===== src/rtl/pulse_train_tx_if.sv =====
// Handshake bundle for pulse_train_tx: the sequencer drives clock-enable, start and
// count, and the transmitter returns the line level and status.
interface pulse_train_tx_if #(
  parameter int COUNT_W = 4
);
  logic               CE;
  logic               start;
  logic [COUNT_W-1:0] num_pulses;
  logic               data_out;
  logic               busy;
  logic               done;

  modport master (
    output CE,
    output start,
    output num_pulses,
    input  data_out,
    input  busy,
    input  done
  );

  modport slave (
    input  CE,
    input  start,
    input  num_pulses,
    output data_out,
    output busy,
    output done
  );
endinterface


===== src/rtl/pulse_train_tx.sv =====
// Emits N square pulses whose high and low phases each last HOLD_TICKS CE ticks,
// so a far-end inertial filter with a shorter consecutive-sample window passes every edge.
module pulse_train_tx #(
  parameter int HOLD_TICKS = 12,
  parameter int COUNT_W    = 4
) (
  input  logic            clk,
  input  logic            synch_reset,
  pulse_train_tx_if.slave bus
);

  localparam int                TICK_W    = $clog2(HOLD_TICKS);
  localparam logic [TICK_W-1:0] TICK_LAST = TICK_W'(HOLD_TICKS - 1);

  // IDLE: line low, waiting for start | HIGH: high phase | LOW: low phase, incl. trailing one
  localparam logic [1:0] ST_IDLE = 2'b00;
  localparam logic [1:0] ST_HIGH = 2'b01;
  localparam logic [1:0] ST_LOW  = 2'b10;

  logic [1:0]         state_q,     state_d;
  logic [TICK_W-1:0]  tick_q,      tick_d;
  logic [COUNT_W-1:0] remaining_q, remaining_d;
  logic               data_q,      data_d;
  logic               busy_q,      busy_d;
  logic               done_q,      done_d;

  always_comb begin
    state_d     = state_q;
    tick_d      = tick_q;
    remaining_d = remaining_q;
    data_d      = data_q;
    busy_d      = busy_q;
    done_d      = done_q;

    if (bus.CE) begin
      done_d = 1'b0;
      case (state_q)
        ST_IDLE: begin
          if (bus.start) begin
            if (bus.num_pulses != '0) begin
              remaining_d = bus.num_pulses;
              tick_d      = '0;
              data_d      = 1'b1;
              busy_d      = 1'b1;
              state_d     = ST_HIGH;
            end else begin
              done_d = 1'b1;
            end
          end
        end

        ST_HIGH: begin
          if (tick_q == TICK_LAST) begin
            tick_d  = '0;
            data_d  = 1'b0;
            state_d = ST_LOW;
          end else begin
            tick_d = tick_q + 1'b1;
          end
        end

        ST_LOW: begin
          if (tick_q == TICK_LAST) begin
            tick_d = '0;
            // remaining <= 1 also closes out a corrupted zero count instead of wrapping
            if (remaining_q <= COUNT_W'(1)) begin
              remaining_d = '0;
              busy_d      = 1'b0;
              done_d      = 1'b1;
              state_d     = ST_IDLE;
            end else begin
              remaining_d = remaining_q - 1'b1;
              data_d      = 1'b1;
              state_d     = ST_HIGH;
            end
          end else begin
            tick_d = tick_q + 1'b1;
          end
        end

        default: begin
          state_d     = ST_IDLE;
          tick_d      = '0;
          remaining_d = '0;
          data_d      = 1'b0;
          busy_d      = 1'b0;
          done_d      = 1'b0;
        end
      endcase
    end
  end

  always_ff @(posedge clk) begin
    if (synch_reset) begin
      state_q     <= ST_IDLE;
      tick_q      <= '0;
      remaining_q <= '0;
      data_q      <= 1'b0;
      busy_q      <= 1'b0;
      done_q      <= 1'b0;
    end else begin
      state_q     <= state_d;
      tick_q      <= tick_d;
      remaining_q <= remaining_d;
      data_q      <= data_d;
      busy_q      <= busy_d;
      done_q      <= done_d;
    end
  end

  assign bus.data_out = data_q;
  assign bus.busy     = busy_q;
  assign bus.done     = done_q;

endmodule


===== src/flat_wrapper.sv =====
// flat-port wrapper written by rule: the top's interface ports become plain ports
module pulse_train_tx_flat 
#(
  parameter int HOLD_TICKS = 12,
  parameter int COUNT_W    = 4
)
  (clk, synch_reset, bus_CE, bus_start, bus_num_pulses, bus_data_out, bus_busy, bus_done);
  pulse_train_tx_if #(.COUNT_W(COUNT_W)) bus_i ();
  input  logic clk;
  input  logic synch_reset;
  input wire logic [$bits(bus_i.CE)-1:0] bus_CE;
  input wire logic [$bits(bus_i.start)-1:0] bus_start;
  input wire logic [$bits(bus_i.num_pulses)-1:0] bus_num_pulses;
  output wire logic [$bits(bus_i.data_out)-1:0] bus_data_out;
  output wire logic [$bits(bus_i.busy)-1:0] bus_busy;
  output wire logic [$bits(bus_i.done)-1:0] bus_done;
  assign bus_i.CE = bus_CE;
  assign bus_i.start = bus_start;
  assign bus_i.num_pulses = bus_num_pulses;
  assign bus_data_out = bus_i.data_out;
  assign bus_busy = bus_i.busy;
  assign bus_done = bus_i.done;
  pulse_train_tx #(.HOLD_TICKS(HOLD_TICKS), .COUNT_W(COUNT_W)) u_core (.clk(clk), .synch_reset(synch_reset), .bus(bus_i));
endmodule

===== config.mk =====
export PLATFORM = asap7
export DESIGN_NAME = pulse_train_tx_flat
export DESIGN_NICKNAME = d
export VERILOG_FILES = /design/src/rtl/pulse_train_tx_if.sv /design/src/rtl/pulse_train_tx.sv /design/src/flat_wrapper.sv
export SDC_FILE = /design/constraint.sdc
export NUM_CORES = 1
export LEC_CHECK = 0
export ABC_AREA = 1
export BUFFER_PORTS_ARGS = -buffer_cell BUFx2_ASAP7_75t_R
export CAP_MARGIN = 20
export CORE_MARGIN = 1
export CORE_UTILIZATION = 55
export CORNER = WC
export CTS_CLUSTER_SIZE = 14
export DETAILED_ROUTE_END_ITERATION = 7
export GPL_TIMING_DRIVEN = 0
export MAX_ROUTING_LAYER = M5
export PLACE_DENSITY_LB_ADDON = 0.05
export SLEW_MARGIN = 20
export SYNTH_ARGS = -nofsm -noshare
export SYNTH_HDL_FRONTEND = slang
export SYNTH_SLANG_ARGS = --single-unit
export TNS_END_PERCENT = 50

===== constraint.sdc =====
# times in ps, capacitances in fF
create_clock -name clk -period 420 [get_ports clk]
set_input_delay 84 -clock clk [delete_from_list [all_inputs] [get_ports clk]]
set_output_delay 84 -clock clk [all_outputs]
set_load 10 [all_outputs]

* Yosys cells after proc, flatten, opt, wreduce, memory -nomap -nowiden
Index checks and enable logic that the tools add are counted.
** Storage, ports and cells
- Bits in registers :: 13
- Logic and storage cells :: 56
- Bits of input ports :: 8
- Output and inout port bits :: 3
** Operators by class
- Multiplexer cells :: 29
- Add/sub/neg operators :: 2
- Bitwise logic cells :: 1
- Magnitude comparators :: 1
- Eq/ne operators :: 9
- Reductions and logical operators :: 8
** Operators with widths (count)
- 4-bit two-way mux :: 7
- 1-bit two-way mux :: 12
- 4-bit case mux with 3 select lines :: 1
- 6-bit AND reduction :: 2
- 5-bit AND reduction :: 2
- 2-bit two-way mux :: 4
- 2-bit by 1-bit inequality test with 1-bit output (second input constant) :: 4
- 4-bit case mux with 2 select lines :: 1
- 1-bit case mux with 3 select lines :: 2
- 2-bit case mux with 3 select lines :: 1
- 4-bit by 1-bit adder with 4-bit output (second input constant) :: 1
- 4-bit == test (second input constant) :: 1
- 4-bit by 1-bit less-or-equal comparator with 1-bit output (second input constant) :: 1
- 2-bit inequality test (second input constant) :: 2
- 4-bit nonzero test :: 1
- 4-bit by 1-bit subtractor with 4-bit output (second input constant) :: 1
- 3-bit AND reduction :: 1
- 2-bit by 1-bit == test with 1-bit output (second input constant) :: 1
- 2-bit == test (second input constant) :: 1
- 2-bit zero test :: 1
- 1-bit case mux with 2 select lines :: 1
- 2-bit OR reduction :: 1
- 1-bit inverter :: 1

* Longest topological paths before layout
Gate-level depths: netlist of the first run.
- Depth after elaboration :: 4
- Depth in mapped cells :: 8
- Depth with buffers taken out :: 7

* Worst setup path before layout of the first run
Ideal clock, no wire load.
- Path type :: reg2reg
- Start point :: register u_core.state_q[0]
- End point :: register u_core.data_q, in the netlist u_core.bus.data_out
- Arrival time :: 337.0 ps
- Stages on the path, launching flop included :: 8
- Required time :: 390.0 ps
- Path buffers :: 0
- Setup time :: 30.0 ps
- Clock period less this slack :: 367.0 ps
- Slack :: 53.0 ps
- Path through :: DFFHQNx1 -> INVx1 -> NAND2x1 -> AND2x2 -> NOR2x1 -> NOR2x1 -> AOI21x1 -> NOR2x1
** Between the ends
- Word-level cells in the longest chain between the ends :: 3
- Elaborated cells between the ends (all ways) :: 10
- Those cells by class :: eq/ne (7); mux (1); reduce/logical (2)
** Ends and longest elaborated chain
- start: declaration :: RTL line pulse_train_tx.sv:20 : logic [1:0] state_q, state_d;
- start signal: assignment :: RTL line pulse_train_tx.sv:102 : state_q <= state_d;
- 2-bit == test (tied with other cells) :: RTL line pulse_train_tx.sv:37 : case (state_q)
- 2-bit inequality test (no source line) or 2-bit by 1-bit inequality test with 1-bit output (tied branches)
- 6-bit AND reduction (no source line)
- end signal: assignment :: RTL line pulse_train_tx.sv:105 : data_q <= data_d;
- end: declaration :: RTL line pulse_train_tx.sv:23 : logic data_q, data_d;
Several ways; a longest one is shown, not always the timed one.
A chain may end at the register's enable or synchronous reset.

* Worst setup path after layout of the first run
- Start point :: register u_core.tick_q[0]
- End point :: register u_core.remaining_q[0]
** Between the ends
- Word-level cells in the longest chain between the ends :: 3
** Ends and longest elaborated chain
- start: declaration :: RTL line pulse_train_tx.sv:21 : logic [TICK_W-1:0] tick_q, tick_d;
- start signal: assignment :: RTL line pulse_train_tx.sv:103 : tick_q <= tick_d;
- 4-bit == test :: RTL line pulse_train_tx.sv:63 : if (tick_q == TICK_LAST) begin
- 2-bit by 1-bit inequality test with 1-bit output (no source line)
- 5-bit AND reduction (no source line)
- end signal: assignment :: RTL line pulse_train_tx.sv:104 : remaining_q <= remaining_d;
- end: declaration :: RTL line pulse_train_tx.sv:22 : logic [COUNT_W-1:0] remaining_q, remaining_d;
Every way passes these cells.

==> flow_metrics.tcl, run 1 <==
set metrics [dict create \
    holdWs_ps 62.1 \
    synth_cells 115 \
    firstDrtPassIters 2 \
    routabilityCongestion 0.501 \
    crit_arrival_ps 456 \
    port_buffers 9 \
    crit_start "u_core.tick_q[0]$_SDFFE_PP0P_" \
    rows 18 \
    syn_area_sq_um 13.8 \
    grt_pass1_vias 888 \
    path_depth 7 \
    cp-end-kind "flop" \
    finalMaxSlewViolations 0 \
    drcViolationCount 0 \
    grt_start_max_net_pins 11 \
    path_buf_inv 1 \
    cts.sinks 13 \
    cp_max_fo 6 \
    r2r_start "u_core.tick_q[0]$_SDFFE_PP0P_" \
    path_class "reg2reg" \
    post-route-period-util_pct 95.2 \
    holdPathEnd "u_core.tick_q[3]$_SDFFE_PP0P_" \
    htree_levels 1 \
    path_cells "NOR2x2 > INVx1 > NOR2x1 > OAI21x1 > NOR2x2 > NAND2x1 > AOI21x1" \
    antenna_cells 0 \
    post-cts-setup-buffers 0 \
    die_h_um 7.01 \
    cts_resized 0 \
    rsz0062_at_grt "no" \
    synth_nets 123 \
    synth_area_leaders "DFFHQNx1 28%, OAI21x1 11%, AOI21x1 10%" \
    drive_above_1_share_pct 25.8 \
    place_ws_ps 25.8 \
    clock_latency_ps 61 \
    cts_tree "built" \
    synth.distinct_cells 21 \
    yosysWarnings 1 \
    syn2layout_area_growth_pct 14.5 \
    tns_ps 0 \
    grt-ovfl-total 0 \
    maxCapViolCount 0 \
    crit_family "simple AND/OR/NAND/NOR gates" \
    setup_slack_ps 20.4 \
    design_area_sq_um 15.8 \
    finalSetupViolCount 0 \
    cts_buffers 3 \
    max_freq_mhz 2500 \
    yosysTopAreaCellShare_pct 27.5 \
    fill_cells 147 \
    start_util_pct 57.1 \
    grtUsageTotal_pct 7.79 \
    drt-total-wl_um 208 \
    ctsHoldBuffers 0 \
    synth-seq-cells 13 \
    path_clk_slew_ps 37 \
    dieWidth_um 7.01 \
    core_sq_um 24.1 \
    power_density_nw_per_um2 6090 \
    slew-limit-headroom_pct 59.9 \
    finalNetCount 137 \
    r2r_cells 7 \
    ctsRootBufferMaster "BUFx2" \
    holdPathStages 2 \
    cp_common_cell "NOR2x2" \
    synth-seq-area-share_pct 27.5 \
    worstHoldStart "synch_reset" \
    rrSetupSlack_ps 20 \
    worstPathRequired_ps 476 \
    io_pins 11 \
    ir_drop_mv 2.29 \
    r2r_end "u_core.remaining_q[0]$_SDFFE_PP0P_" \
    cp_slowest_cell "DFFHQNx1" \
    final_util_pct 65.3 \
    p_leak_nw 171 \
    synth_top_cell_by_area "DFFHQNx1" \
    critPathLaunchType "flop" \
    post_drt_wl_per_cell_um 1.27 \
    status "finished clean" \
    worst_pin_slew_ps 128 \
    finClkSkew_ps 3.95 \
    clockBufferDepth 2 \
    dpl.hpwl_um 175 \
    hold_path_class "in2reg" \
    avgSynthCellArea_sq_um 0.120 \
    finalHoldViolCount 0 \
    drtAntennaViolNets 0 \
    detailed_place.area_sq_um 15.5 \
    critPathMaxStageDelay_ps 108 \
    initialDrtViolationCount 21 \
    grt_pass1_wl_um 379 \
    period_needed_ps 400 \
    dieArea_sq_um 49.1 \
    vias 899 \
    routed_via_density 5.48 \
]
==> cell families (layout without fill, tap and decap cells) <==
logic type | Yosys count | after routing | synth area share (%)
buffers and inverters | 21 | 34 | 7.72
AO/OA/AOI/OAI | 35 | 35 | 29.1
AND/OR/NAND/NOR | 41 | 41 | 29.8
flip-flops | 13 | 13 | 27.5
XOR/XNOR | 5 | 5 | 5.82
==> power breakdown <==
part	switching, mW	leakage, nW	internal, mW
logic	0.0270	133	0.0157
clock network	0.00923	3.77	0.00751
registers	0.00282	34.4	0.0337
==> per-layer routing <==
metal	up-vias	routed length (um)	GRT usage, %	share of wire (%)
M6	0	0	-	0
M4	13	8	1.85	3.8
M2	466	88	12.5	42
M3	26	102	12.3	49
M1	394	-	-	-
M7	-	0	-	0
M5	0	9	2.41	4.3
==> synthesized netlist by cell type (all sizes together) <==
cell,instances
AOI21,12
OAI21,13
AO21,4
XOR2,4
OAI22,3
NAND2,16
NAND3,3
AND3,2
BUF,2
OA21,3
INV,19
OR3,1
NOR3,1
NOR2,13
XNOR2,1
DFFHQN,13
AND2,5
==> metrics by stage <==
stage               std cells  total power, mW
finish                    164           0.0961
global placement          160           0.0804
detailed placement        160           0.0809
floorplan                 115           0.0757
CTS                       164           0.0968
global route              164            0.100
==> layout make-up <==
cell class              instances  area (sq um)  share of cell area, %
well taps                      36          1.05                   6.65
repair buffers                  9         0.656                   4.16
inverters                      19         0.846                   5.36
flip-flops and latches         13          3.79                   24.0
multi-input cells              81          8.92                   56.6
clock buffers                   4         0.292                   1.85
plain buffers                   2         0.219                   1.39
==> how the worst max path moves through the flow <==
stage                                         end  slack, ps
6_report       u_core.remaining_q[0]$_SDFFE_PP0P_         20
5_1_grt        u_core.remaining_q[0]$_SDFFE_PP0P_        0.8
4_1_cts        u_core.remaining_q[0]$_SDFFE_PP0P_         19
3_5_place_dp   u_core.remaining_q[0]$_SDFFE_PP0P_         26
3_3_place_gp   u_core.remaining_q[0]$_SDFFE_PP0P_         31
2_1_floorplan    u_core.bus.data_out$_SDFFE_PP0P_         53
==> sequential cells by signal, indices dropped and copies added (netlist names) <==
signal	flops
u_core.bus.busy	1
u_core.bus.data_out	1
u_core.bus.done	1
u_core.remaining_q	4
u_core.state_q	2
u_core.tick_q	4
==> placed cells by master (no fill, tap or decap) <==
cell type	synthesis	layout
INVx1	18	18
NAND2x1	14	14
BUFx2	1	14
OAI21x1	13	13
DFFHQNx1	13	13
AOI21x1	12	12
NOR2x1	11	11
AND2x2	5	5
XOR2x2	4	4
AO21x1	4	4
NAND3x1	3	3
OAI22x1	3	3
OA21x2	3	3
NOR2x2	2	2
NAND2x2	2	2
AND3x1	2	2
BUFx6f	1	1
INVx2	1	1
NOR3x1	1	1
XNOR2x2	1	1
OR3x1	1	1
Note: power is estimated with default switching activity, not from simulation.
==> run 2, diff against run 1 <==
--- a/config.mk
+++ b/config.mk
@@ -11,11 +11,13 @@
 export CORE_MARGIN = 1
 export CORE_UTILIZATION = 55
 export CORNER = WC
+export CTS_BUF_LIST = BUFx4_ASAP7_75t_R BUFx8_ASAP7_75t_R
 export CTS_CLUSTER_SIZE = 14
 export DETAILED_ROUTE_END_ITERATION = 7
 export GPL_TIMING_DRIVEN = 0
 export MAX_ROUTING_LAYER = M5
 export PLACE_DENSITY_LB_ADDON = 0.05
+export SETUP_SLACK_MARGIN = 2.0
 export SLEW_MARGIN = 20
 export SYNTH_ARGS = -nofsm -noshare
 export SYNTH_HDL_FRONTEND = slang
==> run 2 against run 1 <==
  * Maximum frequency up 0.67%
  * Clock skew shrank 1.1 ps
  * Power is 6.5% higher
  * Clock power grew 37%
  * Utilization increased by 0.48 points
  * Sequential share of layout area fell by 0.18 points
  * Clock-buffer cell count did not move
  * Sequential cell count unchanged
  * Sequential power barely moved
  * Worst hold slack worse by 5.7 ps
  * Cell count is the same
  * Critical path type unchanged
==> flow_metrics.tcl, run 2 (synthesized netlist as in run 1, its figures left out) <==
set metrics [dict create \
    cts_buffers 3 \
    max_freq_mhz 2520 \
    rsz0062_at_grt "no" \
    drive_above_1_share_pct 25.8 \
    status "finished clean" \
    holdWs_ps 56.4 \
    place_ws_ps 25.8 \
    path_class "reg2reg" \
    power_density_nw_per_um2 6440 \
    dieArea_sq_um 49.1 \
    antenna_cells 0 \
    ctsHoldBuffers 0 \
    period_needed_ps 397 \
    path_cells "NOR2x2 > INVx1 > NOR2x1 > OAI21x1 > NOR2x2 > NAND2x1 > AOI21x1" \
    p_leak_nw 174 \
    grt-ovfl-total 0 \
    setup_slack_ps 23.0 \
    grt_pass1_wl_um 379 \
    grt_start_max_net_pins 11 \
    drcViolationCount 0 \
    ctsRootBufferMaster "BUFx4" \
    crit_arrival_ps 460 \
    clock_latency_ps 70 \
    wl_m3_um 101 \
    start_util_pct 57.1 \
    cts_resized 0 \
    drt-total-wl_um 208 \
    cp_common_cell "NOR2x2" \
    final_cell_mix "18 x INVx1, 14 x NAND2x1, 13 x OAI21x1, 13 x DFFHQNx1, 12 x AOI21x1" \
    cts.sinks 13 \
    final_util_pct 65.8 \
    slew-limit-headroom_pct 60.3 \
    worstPathRequired_ps 483 \
    critPathLaunchType "flop" \
    grt_pass1_vias 890 \
    rows 18 \
    post_drt_wl_per_cell_um 1.27 \
    routabilityCongestion 0.501 \
    reg_top3 "u_core.remaining_q x4, u_core.tick_q x4, u_core.state_q x2" \
    finalNetCount 137 \
    finalSetupViolCount 0 \
    htree_levels 1 \
    mostFrequentLayoutCell "INVx1" \
    cp_slowest_cell "DFFHQNx1" \
    grtUsageTotal_pct 7.79 \
    hold_path_class "in2reg" \
    syn2layout_area_growth_pct 15.3 \
    finalHoldViolCount 0 \
    finClkSkew_ps 2.90 \
    dieWidth_um 7.01 \
    dr_wl_m4_um 6 \
    ir_drop_mv 2.38 \
    cp-end-kind "flop" \
    worst_pin_slew_ps 127 \
    tns_ps 0 \
    cp_max_fo 6 \
    path_clk_slew_ps 27 \
    core_sq_um 24.1 \
    firstDrtPassIters 2 \
    dpl.hpwl_um 175 \
    maxCapViolCount 0 \
    port_buffers 9 \
    vias 886 \
    critPathMaxStageDelay_ps 105 \
    die_h_um 7.01 \
    drtAntennaViolNets 0 \
    post-cts-setup-buffers 0 \
    initialDrtViolationCount 13 \
    clockBufferDepth 2 \
    finalMaxSlewViolations 0 \
    cts_tree "built" \
    post-route-period-util_pct 94.5 \
    routed_via_density 5.40 \
    io_pins 11 \
    power_uw 102 \
    wl_m2_um 91 \
]
## run 2: cell count changes in the layout (fill, tap and decap cells not counted)
cell   before  now
BUFx2      14   10
BUFx4       0    4
## run 2: layout make-up
type                            instances  area, sq um
Multi-Input combinational cell         81         8.92
Fill cell                             146         8.25
Sequential cell                        13         3.79
Tap cell                               36         1.05
Inverter                               19        0.846
Timing Repair Buffer                    9        0.656
Clock buffer                            4        0.408
Buffer                                  2        0.219
## run 2: critical path, delay by kind of cell (launching register included)
family	cells	cell delay [ps]
DFF	1	105
and+or+nand+nor	4	164
AOI/OAI and AO/OA	2	87
buffers and inverters	1	32
## run 2: power breakdown
group          switching (mW)  leakage, nW  total [mW]  internal [mW]
clock                 0.00953         6.60      0.0229         0.0133
sequential            0.00283         34.4      0.0367         0.0338
combinational          0.0270          133      0.0428         0.0157
total                  0.0393          174       0.102         0.0629
## run 2: layer usage
layer	vias up	part of all wire [%]	global-route usage (%)
M7	-	0	-
M6	0	0	-
M5	0	4.3	2.67
M4	12	2.9	1.60
M3	22	49	12.2
M2	458	44	12.6
M1	394	-	-
## run 2: through the flow
stage | std cells | instance area, sq um
2_1_floorplan | 115 | 13.8
3_3_place_gp | 160 | 15.5
3_5_place_dp | 160 | 15.5
4_1_cts | 164 | 15.9
5_1_grt | 164 | 15.9
6_report | 164 | 15.9
## run 2: worst paths after layout
path / start / to / slack, ps / cells after the start
max reg2reg: u_core.tick_q[0]$_SDFFE_PP0P_ / u_core.remaining_q[0]$_SDFFE_PP0P_ / 23 / 7
min: synch_reset / u_core.remaining_q[3]$_SDFFE_PP0P_ / 56 / 2
max: u_core.tick_q[0]$_SDFFE_PP0P_ / u_core.remaining_q[0]$_SDFFE_PP0P_ / 23 / 7
min reg2reg: u_core.bus.data_out$_SDFFE_PP0P_ / u_core.bus.data_out$_SDFFE_PP0P_ / 94 / 3
==> run 3, diff against run 2 <==
--- a/config.mk
+++ b/config.mk
@@ -16,7 +16,7 @@
 export DETAILED_ROUTE_END_ITERATION = 7
 export GPL_TIMING_DRIVEN = 0
 export MAX_ROUTING_LAYER = M5
-export PLACE_DENSITY_LB_ADDON = 0.05
+export PLACE_DENSITY = 0.77
 export SETUP_SLACK_MARGIN = 2.0
 export SLEW_MARGIN = 20
 export SYNTH_ARGS = -nofsm -noshare
==> run 3 against run 2 <==
  * First-iteration DRC count fell by 31%
  * Utilization up 0.60 points
  * Register-to-register slack better by 2 ps
  * Clock power shrank 2%
  * Global-route usage decreased by 0.056 points
  * Wire length up 2.4%
==> flow_metrics.tcl, run 3 (synthesized netlist as in run 1, its figures left out) <==
set metrics [dict create \
    fill_cells 135 \
    power.share.combinational_pct 42.8 \
    post_drt_wl_per_cell_um 1.28 \
    p_switching_uw 39.5 \
    cp_max_fo 10 \
    mostFrequentLayoutCell "INVx1" \
    cp_slowest_cell "DFFHQNx1" \
    core_sq_um 24.1 \
    grtUsageTotal_pct 7.73 \
    cts_resized 0 \
    grt_pass1_vias 937 \
    tns_ps 0 \
    grt_pass1_wl_um 377 \
    cts_tree "built" \
    grt-ovfl-total 0 \
    crit_family "simple AND/OR/NAND/NOR gates" \
    critPathLaunchType "flop" \
    max_freq_mhz 2530 \
    path_cells "NAND2x2 > OAI21x1 > INVx2 > NAND2x2 > NOR2x2 > NAND2x1 > AOI21x1" \
    finalNetCount 139 \
    finClkSkew_ps 3.13 \
    holdWs_ps 56.1 \
    die_h_um 7.01 \
    post-place-cells 160 \
    post-route-period-util_pct 94.1 \
    cp_common_cell "NAND2x2" \
    dieArea_sq_um 49.1 \
    final_cells 166 \
    cts.sinks 13 \
    vias 919 \
    cp-end-kind "flop" \
    hold_path_class "in2reg" \
    drcViolationCount 0 \
    period_needed_ps 395 \
    finalHoldViolCount 0 \
    path_clk_slew_ps 27 \
    drive_above_1_share_pct 26.9 \
    grt_start_max_net_pins 11 \
    routed_via_density 5.54 \
    finalMaxSlewViolations 0 \
    critPathMaxStageDelay_ps 121 \
    syn2layout_area_growth_pct 16.4 \
    worstPathRequired_ps 482 \
    routabilityCongestion 0.485 \
    port_buffers 9 \
    rows 18 \
    io_pins 11 \
    cts_buffers 3 \
    reg_top3 "u_core.remaining_q x4, u_core.tick_q x4, u_core.state_q x2" \
    p_leak_nw 177 \
    final_cell_mix "18 x INVx1, 14 x NAND2x1, 13 x OAI21x1, 13 x DFFHQNx1" \
    crit_arrival_ps 457 \
    initialDrtViolationCount 9 \
    intPower_uw 63.8 \
    worst_pin_slew_ps 107 \
    p_seq_share_pct 35.5 \
    clockBufferDepth 2 \
    ctsRootBufferMaster "BUFx4" \
    power_density_nw_per_um2 6450 \
    path_class "reg2reg" \
    ir_drop_mv 3.37 \
    status "finished clean" \
    clock_latency_ps 69 \
    path_buf_inv 1 \
    htree_levels 1 \
    start_util_pct 57.1 \
    final_util_pct 66.4 \
    antenna_cells 0 \
    maxCapViolCount 0 \
    dpl.hpwl_um 177 \
    rsz0062_at_grt "no" \
    firstDrtPassIters 3 \
    slew-limit-headroom_pct 66.5 \
    clkPwrFrac_pct 21.7 \
    drtAntennaViolNets 0 \
    finalSetupViolCount 0 \
    power.share.switching_pct 38.2 \
    drt-total-wl_um 213 \
    dieWidth_um 7.01 \
]
-- run 3: per-stage QoR --
step	cell area, sq um	worst slack, ps	power, mW
2_1_floorplan	13.8	53.0	0.0757
3_5_place_dp	15.5	21.9	0.0809
6_report	16.0	25.0	0.103
5_1_grt	16.0	11.0	0.107
3_3_place_gp	15.5	25.0	0.0804
4_1_cts	15.9	18.9	0.103
-- run 3: power by group through the flow --
stage | Clock, mW | Combinational (mW) | Sequential (mW)
final | 0.0225 | 0.0442 | 0.0367
after global routing | 0.0236 | 0.0464 | 0.0369
after global placement | 0 | 0.0427 | 0.0377
after CTS | 0.0227 | 0.0432 | 0.0368
after floorplan | 0 | 0.0382 | 0.0375
after detailed placement | 0 | 0.0431 | 0.0378
-- run 3: what timing repair did --
| item | in CTS | in global routing |
|---|---|---|
| hold buffers | 0 | 0 |
| setup buffers | 0 | 2 |
| endpoints found under the setup margin | 0 | 2 |
-- run 3: cell type report --
cell class                 count  area (sq um)  share of cell area [%]
buffer                         2         0.219                    1.36
clock buffer                   4         0.408                    2.55
timing repair buffer          11         0.802                    5.00
inverter                      19         0.846                    5.27
sequential                    13          3.79                    23.6
tap                           36          1.05                    6.55
multi-input combinational     81          8.92                    55.6
-- run 3: worst register-to-register path, delay by kind of cell (launching register included) --
family	cells	stage delay, ps
DFF	1	121
AOI/OAI and AO/OA	2	62
and+or+nand+nor	4	177
buffers and inverters	1	28
-- run 3: metal layers --
layer	up-vias	GRT usage (%)	wire length, um
M5	0	1.81	4
M6	0	-	0
M2	483	12.8	83
M4	7	1.85	15
M7	-	-	0
M3	31	12.3	109
M1	398	-	-
-- run 3: worst paths after layout --
kind | from | slack, ps | to | cells past startpoint
max reg2reg | u_core.state_q[0]$_SDFFE_PP0P_ | 25 | u_core.remaining_q[2]$_SDFFE_PP0P_ | 7
max | u_core.state_q[0]$_SDFFE_PP0P_ | 25 | u_core.remaining_q[2]$_SDFFE_PP0P_ | 7
min | synch_reset | 56 | u_core.remaining_q[1]$_SDFFE_PP0P_ | 2
min reg2reg | u_core.bus.data_out$_SDFFE_PP0P_ | 94 | u_core.bus.data_out$_SDFFE_PP0P_ | 3
